<file path="src/rtl/out_port_ctrl.sv">
// Output-port controller: buffers OUT writes in a circular FIFO behind a
// registered O_Port with a valid/ready handshake, stall on full, sticky overflow.
module out_port_ctrl #(
   parameter int DATA_W = 8,
   parameter int DEPTH  = 4,
   parameter int LVL_W  = 3
) (
   input  logic              clk,
   input  logic              rstn,
   input  logic              out_we,
   input  logic [DATA_W-1:0] out_data,
   output logic              stall_req,
   output logic [DATA_W-1:0] O_Port,
   output logic              o_valid,
   input  logic              o_ready,
   output logic [LVL_W-1:0]  level,
   output logic              overflow,
   input  logic              ovf_clr
);

   localparam int PTR_W = (DEPTH > 1) ? $clog2(DEPTH) : 1;

   logic [DATA_W-1:0] mem_q [DEPTH];
   logic [PTR_W-1:0]  wptr_q, wptr_d;
   logic [PTR_W-1:0]  rptr_q, rptr_d;
   logic [LVL_W-1:0]  count_q, count_d;
   logic [DATA_W-1:0] oport_q, oport_d;
   logic              ovld_q, ovld_d;
   logic              ovf_q, ovf_d;

   logic hs, empty, full, bypass, pop, direct, push_req, push, drop;

   always_comb begin
      hs       = ovld_q & o_ready;
      empty    = (count_q == '0);
      full     = (count_q == LVL_W'(DEPTH));
      bypass   = ~ovld_q & empty & out_we;
      pop      = hs & ~empty;
      direct   = hs & empty & out_we;
      push_req = out_we & ~bypass & ~direct;
      // A full FIFO still accepts a write when the head leaves on the same edge.
      push     = push_req & (~full | pop);
      drop     = push_req & full & ~pop;
   end

   always_comb begin
      oport_d = oport_q;
      ovld_d  = ovld_q;
      if (bypass) begin
         oport_d = out_data;
         ovld_d  = 1'b1;
      end else if (pop) begin
         oport_d = mem_q[rptr_q];
      end else if (direct) begin
         oport_d = out_data;
      end else if (hs) begin
         ovld_d  = 1'b0;
      end
   end

   always_comb begin
      wptr_d  = push ? wptr_q + 1'b1 : wptr_q;
      rptr_d  = pop  ? rptr_q + 1'b1 : rptr_q;
      count_d = count_q;
      case ({push, pop})
         2'b10:   count_d = count_q + LVL_W'(1);
         2'b01:   count_d = count_q - LVL_W'(1);
         default: count_d = count_q;
      endcase
      ovf_d = drop ? 1'b1 : (ovf_clr ? 1'b0 : ovf_q);
   end

   always_ff @(posedge clk or negedge rstn) begin
      if (!rstn) begin
         wptr_q  <= '0;
         rptr_q  <= '0;
         count_q <= '0;
         oport_q <= '0;
         ovld_q  <= 1'b0;
         ovf_q   <= 1'b0;
      end else begin
         wptr_q  <= wptr_d;
         rptr_q  <= rptr_d;
         count_q <= count_d;
         oport_q <= oport_d;
         ovld_q  <= ovld_d;
         ovf_q   <= ovf_d;
      end
   end

   // Storage array carries data only; its contents are qualified by count_q.
   always_ff @(posedge clk) begin
      if (push) mem_q[wptr_q] <= out_data;
   end

   assign stall_req = full;
   assign O_Port    = oport_q;
   assign o_valid   = ovld_q;
   assign level     = count_q;
   assign overflow  = ovf_q;

endmodule

</file>
<file path="config.mk">
export PLATFORM = ihp-sg13g2
export DESIGN_NAME = out_port_ctrl
export DESIGN_NICKNAME = d
export VERILOG_FILES = /design/src/rtl/out_port_ctrl.sv
export SDC_FILE = /design/constraint.sdc
export NUM_CORES = 1
export LEC_CHECK = 0
export BUFFER_PORTS_ARGS = -buffer_cell sg13g2_buf_2
export CAP_MARGIN = 20
export CORE_ASPECT_RATIO = 1.1
export CORE_MARGIN = 22
export CORE_UTILIZATION = 45
export DETAILED_ROUTE_END_ITERATION = 10
export PLACE_DENSITY = 0.73
export SYNTH_ARGS = -nofsm -noshare
export SYNTH_HDL_FRONTEND = slang
export SYNTH_SLANG_ARGS = --single-unit
</file>
<file path="constraint.sdc">
create_clock -name clk -period 1.15 [get_ports clk]
set_input_delay 0.115 -clock clk [delete_from_list [all_inputs] [get_ports clk]]
set_output_delay 0.115 -clock clk [all_outputs]
set_load 0.02 [all_outputs]
</file>
==> run summary, run 1 <==
status - completed
share of cells above drive strength 1 - 0.1709
Port Buffers - 26
top cells by count, synth - 49 x dfrbpq_1, 32 x mux2_1, 20 x nor2_1, 18 x nor3_1, 8 x mux4_1
Comb power frac - 0.326
Rows - 26
Final Hold Viols - 0
clock transition at the registers of the reported paths - 50 ps
RR Startpoint - level[2]
post-synthesis sequential area ratio - 0.5720
Die Wd - 136.1 um
Int Pwr - 5035 uW
# setup viols final - 0
Syn Area/Cell - 22.68 um2
Data required, critical path - 1270 ps
count leader, synth - dfrbpq_1
hold_buf cts - 0
via count - 1554
Die Y - 145.3 um
CTS tree - done
vias in the first global route - 1660
gpl congestion - 0.4720
Mapped Area - 4197 um2
Routed WL - 7.024 mm
DRT antenna net count - 0
fin nets - 283
initial DRC count - 171
ys flop type - dfrbpq_1
DP Wirelength - 5.183 mm
initial core utilization - 0.4658
Pwr per Cell Area - 1345 nW/um2
Switching Share - 0.2455
Worst-Skew Late Latency - 230 ps
worst hold slack - 21.89 ps
clock root cell - buf_4
drt drc - 0
Setup TNS - 0 ps
top cell type by total area after synthesis - dfrbpq_1
Seq cells post-synth - 49
peak supply drop - 12290 uV
Setup crit start kind - register
Synth top area share - 0.5720
CTS sink cnt - 49
largest net degree at the start of global routing - 9
initial antenna violation count - 0
post-synth cell types - 26
grt total ovfl - 0
first-pass GRT wire length - 11.01 mm
Slew Limit Headroom - 0.9078
Final Cycle Share - 0.9343
Clock Skews - 1.561 ps
Worst Hold Class - in -> reg
Tapcells - 0
Synth area leaders - dfrbpq_1 57%, mux2_1 14%, mux4_1 7.3%
Pre-Repair DR Iteration Count - 4
Ports - 27
FF-to-FF setup slack - 80 ps
FF-to-FF End - mem_q[2][6]
WP data arrival - 1190 ps
crit path kind - reg -> reg
filler instances - 484
Avg Vias per Cell - 5.651
Mapped Cells - 185
fmax - 930.7 MHz
CP Max Fanout - 8
Clk network pwr share - 0.103
CTS H-tree depth - 3
crit path from - level[2]
P&R area growth vs syn - 18.20%
worst reg2reg path depth - 6
Pins Over Slew Limit - 0
CP endpoint - mem_q[2][6]
Leak - 0.2816 uW
Seq pwr share - 0.570
Setup crit end kind - register
routed length per instance - 25.54 um
max-fanout violation count - 0
Tmin final - 1074 ps
Switching Power - 1638 uW
utilization after layout - 0.5505
clk buf depth - 2
TritonCTS Buffers - 9
unrepaired setup endpoints after global routing - true
Synth Warn # - 1
max_cap viols - 0
Antenna Cells - 0
total die area - 19770 um2
worst slew pin tran - 231.1 ps
Core ar. - 9010 um2
total track usage - 0.05163
==> cell usage in the layout (no fill, tap or decap) <==
cell type / instances
dfrbpq_1: 48
mux2_1: 32
buf_2: 32
tiehi: 32
nor2_1: 20
buf_1: 19
nor3_1: 18
inv_1: 12
buf_4: 10
mux4_1: 8
nand2_1: 6
o21ai_1: 5
xnor2_1: 4
nand3_1: 4
and4_1: 3
nand2b_1: 3
buf_8: 3
and2_1: 2
xor2_1: 2
or2_1: 2
nand4_1: 2
a21oi_1: 2
a22oi_1: 2
nor3_2: 1
and3_1: 1
a21o_1: 1
dfrbpq_2: 1
==> worst min-delay path by stage <==
stage	start	end	cells after the start
detailed placement	ovf_clr	overflow	2
finish	ovf_clr	overflow	2
global route	ovf_clr	overflow	2
global placement	ovf_clr	overflow	2
CTS	ovf_clr	overflow	2
floorplan	ovf_clr	overflow	1
==> through the flow <==
step | instances | total power [uW] | instance area, um2 | setup WS, ps
finish | 275 | 6674 | 4961 | 75.57
global route | 275 | 7003 | 4961 | -3.637
CTS | 273 | 6697 | 4941 | 60.21
detailed placement | 255 | 5984 | 4756 | -15.70
global placement | 255 | 5930 | 4756 | 9.737
floorplan | 216 | 5349 | 4424 | 33.70
==> cells by family (layout without fill, tap and decap cells) <==
| kind of cell | after synthesis | after routing | share of synthesized area |
|---|---|---|---|
| buf+inv | 17 | 76 | 0.04107 |
| other cells | 1 | 32 | 0.001729 |
| mux | 40 | 40 | 0.2110 |
| compound gates | 10 | 10 | 0.02333 |
| flops | 49 | 49 | 0.5720 |
| xor+xnor | 6 | 6 | 0.02075 |
| simple gates | 62 | 62 | 0.1301 |
==> registers in the layout (all words and copies together), names as in the netlist <==
name and cells:
mem_q 32, O_Port 8, level 3, rptr_q 2, wptr_q 2, o_valid 1
overflow 1
==> area by class of cell <==
class / count / area (um2) / share of cell area
flip-flops and latches: 49 / 2402 / 0.4843
clock inverters: 7 / 38.10 / 0.007681
tie cells: 32 / 232.2 / 0.04682
repair buffers: 55 / 513.5 / 0.1035
multi-input cells: 118 / 1617 / 0.3259
inverters: 5 / 27.22 / 0.005486
clock buffers: 9 / 130.6 / 0.02634
==> per-layer routing <==
| metal | vias up | wire, um | track usage |
|---|---|---|---|
| Metal1 | 843 | - | - |
| Metal2 | 689 | 3744 | 0.1291 |
| Metal3 | 22 | 3149 | 0.08212 |
| Metal4 | 0 | 129 | 0 |
| Metal5 | - | 0 | 0 |
==> power groups by stage <==
stage | logic (uW) | clock network, uW | registers (uW)
floorplan | 1480 | 0 | 3870
global placement | 2100 | 0 | 3830
detailed placement | 2140 | 0 | 3850
CTS | 2170 | 709 | 3820
global route | 2360 | 767 | 3870
finish | 2180 | 690 | 3810
==> what timing repair did <==
| item | 4_1_cts | 5_1_grt |
|---|---|---|
| resized for setup | 0 | 3 |
| setup buffers | 2 | 2 |
| endpoints found under the setup margin | 24 | 31 |
| pin swaps | 1 | 5 |
==> worst max-delay path, stage by stage (launching register included) <==
cell and delay, ps:
dfrbpq_2 200, xor2_1 100, o21ai_1 110, buf_2 120, and4_1 170, buf_8 100, mux2_1 160
(Power assumes the default switching activity.)
==> inputs of run 2 (changes only) <==
CTS_BUF_LIST = sg13g2_buf_16   (was not set)
==> run 2 against run 1 <==
  * Sequential share of layout area fell by 2.6 points
  * Non-clock buffer count is 1 lower
  * Die area is the same
  * Clock power increased by 140%
  * Via count hardly changed
  * Hold slack gained 78 ps
  * Design area rose by 5.6%
  * Critical path type unchanged
  * Largest cell class unchanged
==> run summary, run 2 (synthesis results as in run 1) <==
grt total ovfl - 0
unrepaired setup endpoints after global routing - true
register area - 2402 um2
DP Wirelength - 5.183 mm
worst slew pin tran - 231.1 ps
Pre-Repair DR Iteration Count - 4
P&R area growth vs syn - 24.86%
Design Area, Final - 5240 um2
critical path cell sequence - xor2_1, o21ai_1, buf_2, nand4_1, buf_2, mux2_1
max reg flops - 32
fin nets - 282
RR Startpoint - level[2]
Data required, critical path - 1190 ps
Antenna Cells - 0
clk buf depth - 2
max-fanout violation count - 0
Setup crit start kind - register
CP Buf/Inv Count - 2
Final Hold Viols - 0
most frequent cells in the layout - 48 x dfrbpq_1, 32 x mux2_1, 32 x buf_2, 32 x tiehi, 20 x nor2_1
Die Y - 145.3 um
fmax - 932.5 MHz
first-pass GRT wire length - 11.17 mm
most used cell, CP - buf_2
Port Buffers - 26
routed length per instance - 26.17 um
Multi-input gate area - 1617 um2
initial core utilization - 0.4658
vias in the first global route - 1685
Setup TNS - 0 ps
CP Max Fanout - 5
hold_sp - ovf_clr
gpl congestion - 0.4720
most common cell after layout, fill and taps aside - dfrbpq_1
DRT antenna net count - 0
CTS tree - done
Ports - 27
Tot Pwr - 7697 uW
Core ar. - 9010 um2
Die Wd - 136.1 um
Leak - 0.2759 uW
largest register by flop count - mem_q
Cell Area, Placed - 4756 um2
total track usage - 0.05241
Routed WL - 7.170 mm
Metal4 wire len - 168 um
Pins Over Slew Limit - 0
WL Metal3 - 3.152 mm
drt drc - 0
CP delay by family, top - buffers and inverters
highest metal used - Metal4
CTS sink cnt - 49
Slew Limit Headroom - 0.9078
WP data arrival - 1110 ps
Slowest Stage Delay on Critical Path - 190 ps
peak supply drop - 11580 uV
clock root cell - buf_16
max_cap viols - 0
Clock Skews - 1.558 ps
CTS H-tree depth - 3
Avg Vias per Cell - 5.668
post-route Metal2 wirelength - 3.850 mm
slowest CP cell - dfrbpq_2
Tmin final - 1072 ps
# setup viols final - 0
Rows - 26
Worst Hold Class - in -> reg
Pwr per Cell Area - 1469 nW/um2
largest net degree at the start of global routing - 9
crit path from - level[2]
hold_buf cts - 0
share of cells above drive strength 1 - 0.1715
Tapcells - 0
status - completed
filler instances - 454
initial DRC count - 113
total die area - 19770 um2
clock transition at the registers of the reported paths - 20 ps
Final Cycle Share - 0.9325
Setup crit end kind - register
via count - 1553
initial antenna violation count - 0
TritonCTS Buffers - 9
Worst-Skew Late Latency - 160 ps
crit path kind - reg -> reg
utilization after layout - 0.5816
==> run 2: layer usage <==
metal | GRT usage | up-vias
Metal5 | 0 | -
Metal4 | 0 | 0
Metal3 | 0.08121 | 20
Metal2 | 0.1338 | 693
Metal1 | - | 840
==> run 2: layout make-up <==
type | count | share of cell area
clock buffers | 9 | 0.07791
tie cells | 32 | 0.04432
clock inverters | 7 | 0.007271
repair buffers | 54 | 0.09834
multi-input cells | 118 | 0.3085
inverters | 5 | 0.005194
flip-flops and latches | 49 | 0.4584
==> run 2: per-stage QoR <==
step           cells  setup WS [ps]  hold slack (ps)
2_1_floorplan    216          33.70            196.2
3_3_place_gp     255          9.737            262.7
3_5_place_dp     255         -15.70            264.9
4_1_cts          273          63.57            90.82
5_1_grt          274         -4.121            93.48
6_report         274          77.61            99.44
==> run 2: worst paths after layout <==
| kind | endpoint | slack (ps) | cells past startpoint |
|---|---|---|---|
| max reg2reg | mem_q[1][4] | 80 | 6 |
| min reg2reg | overflow | 290 | 2 |
| max | mem_q[1][4] | 80 | 6 |
| min in group asynchronous | O_Port[1] | 180 | 1 |
| max in group asynchronous | O_Port[3] | 700 | 2 |
| min | overflow | 100 | 2 |
==> run 2: power by group <==
group | internal [uW] | total (uW) | switching [uW]
registers | 3500 | 3820 | 320
clock network | 1160 | 1680 | 522
logic | 1250 | 2200 | 950
total | 5900 | 7700 | 1790
==> run 2: timing repair <==
item | in CTS | in global routing
resized for setup | 0 | 4
endpoints found under the setup margin | 23 | 29
endpoints found under the hold margin | 0 | 0
pin swaps | 1 | 3
setup buffers | 2 | 1
==> inputs of run 3 (changes only) <==
CORE_ASPECT_RATIO = 1.4   (was 1.1)
==> run 3 against run 2 <==
  * Via count up 1.7%
  * Highest routed layer unchanged
  * Global-route usage about the same
  * Combinational power fell by 2%
  * Core utilization shrank 1.2 points
==> run summary, run 3 (synthesis results as in run 1) <==
crit path kind - reg -> reg
DRT antenna net count - 0
total track usage - 0.05231
Routed WL - 7.071 mm
Pwr per Cell Area - 1470 nW/um2
Core ar. - 9199 um2
clock transition at the registers of the reported paths - 20 ps
hold_buf cts - 0
Rows - 30
largest register by flop count - mem_q
P&R area growth vs syn - 24.77%
FF-to-FF setup slack - 60 ps
via count - 1579
CTS H-tree depth - 3
initial DRC count - 56
hold endpoint - overflow
placed cell count - 252
max-fanout violation count - 0
max reg flops - 32
Pre-Repair DR Iteration Count - 4
grt total ovfl - 0
Ports - 27
filler instances - 464
Final Hold Viols - 0
WP data arrival - 1140 ps
Worst-Skew Late Latency - 160 ps
DP Wirelength - 5.267 mm
Slew Limit Headroom - 0.9012
share of cells above drive strength 1 - 0.1859
Switching Power - 1784 uW
clk buf depth - 2
TritonCTS Buffers - 9
drt drc - 0
vias in the first global route - 1621
Tapcells - 0
Setup crit end kind - register
most common cell after layout, fill and taps aside - dfrbpq_1
Final Cycle Share - 0.9513
fmax - 914.1 MHz
Antenna Cells - 0
unrepaired setup endpoints after global routing - true
fin nets - 277
RR Startpoint - level[2]
Seq pwr share - 0.501
worst reg2reg path depth - 6
Tmin final - 1094 ps
WHS Path Cells - 2
worst slew pin tran - 247.8 ps
total die area - 19880 um2
Port Buffers - 26
Die Wd - 125.6 um
largest net degree at the start of global routing - 9
Pins Over Slew Limit - 0
routed length per instance - 26.29 um
gpl congestion - 0.5265
clock root cell - buf_16
initial antenna violation count - 0
max_cap viols - 0
first-pass GRT wire length - 11.07 mm
FF-to-FF End - mem_q[1][6]
Worst Hold Class - in -> reg
# setup viols final - 0
Data required, critical path - 1190 ps
Setup crit start kind - register
Clk network pwr share - 0.218
most frequent cells in the layout - 46 x dfrbpq_1, 32 x mux2_1, 32 x tiehi, 29 x buf_2, 19 x nor2_1
status - completed
CTS sink cnt - 49
CP Max Fanout - 7
CTS tree - done
Comb power frac - 0.281
Switching Share - 0.2318
peak supply drop - 4205 uV
Int Pwr - 5911 uW
hold_sp - ovf_clr
Leak - 0.2862 uW
worst hold slack - 99.81 ps
initial core utilization - 0.4562
Clock Skews - 2.351 ps
Non-Filler Instances - 269
Die Y - 158.3 um
Avg Vias per Cell - 5.870
run 3: cell type report:
type / instances / area [um2] / share of cell area
Timing Repair Buffer: 49 / 504.4 / 0.09633
Sequential cell: 49 / 2406 / 0.4595
Tie cell: 32 / 232.2 / 0.04435
Clock inverter: 7 / 38.10 / 0.007277
Clock buffer: 9 / 408.2 / 0.07796
Multi-Input combinational cell: 118 / 1620 / 0.3094
Inverter: 5 / 27.22 / 0.005198
run 3: per-stage QoR:
step / cell area [um2] / util / TNS (ps) / setup slack [ps] / power, uW
floorplan: 4424 / - / 0 / 33.70 / 5349
global placement: 4765 / 0.5179 / 0 / 25.33 / 5935
detailed placement: 4765 / 0.5179 / -118.0 / -21.10 / 5999
CTS: 5227 / 0.5682 / 0 / 57.13 / 7721
global route: 5236 / 0.5692 / -343.9 / -62.43 / 8020
finish: 5236 / 0.5692 / 0 / 56.02 / 7695
run 3: per-layer routing:
layer	track usage	wire [um]	vias to the layer above
Metal5	0	0	-
Metal4	0	159	0
Metal3	0.07090	2830	26
Metal2	0.1495	4081	714
Metal1	-	-	839
run 3: how the worst max path moves through the flow:
stage	startpoint	endpoint	slack [ps]	depth (start not counted)
CTS	level[1]	mem_q[1][6]	60	6
floorplan	level[2]	mem_q[3][0]	30	5
detailed placement	o_ready	mem_q[1][6]	-20	6
global placement	o_ready	mem_q[1][0]	30	6
global route	level[2]	mem_q[1][6]	-60	6
finish	level[2]	mem_q[1][6]	60	6
run 3: what timing repair did:
action | in CTS | in global routing
pin swaps | 2 | 1
setup buffers | 2 | 0
setup endpoints to repair | 7 | 32
resized for setup | 0 | 4
run 3: power by group through the flow:
stage,clock network (uW),logic (uW),registers (uW)
floorplan,0,1480,3870
global placement,0,2100,3840
detailed placement,0,2130,3870
CTS,1700,2170,3850
global route,1760,2330,3930
finish,1680,2160,3860
run 3: critical path, stage by stage, from the launching register on:
cell and delay, ps:
dfrbpq_2 190, xor2_1 100, o21ai_1 110, buf_2 130, nand4_1 140, buf_4 160
mux2_1 150
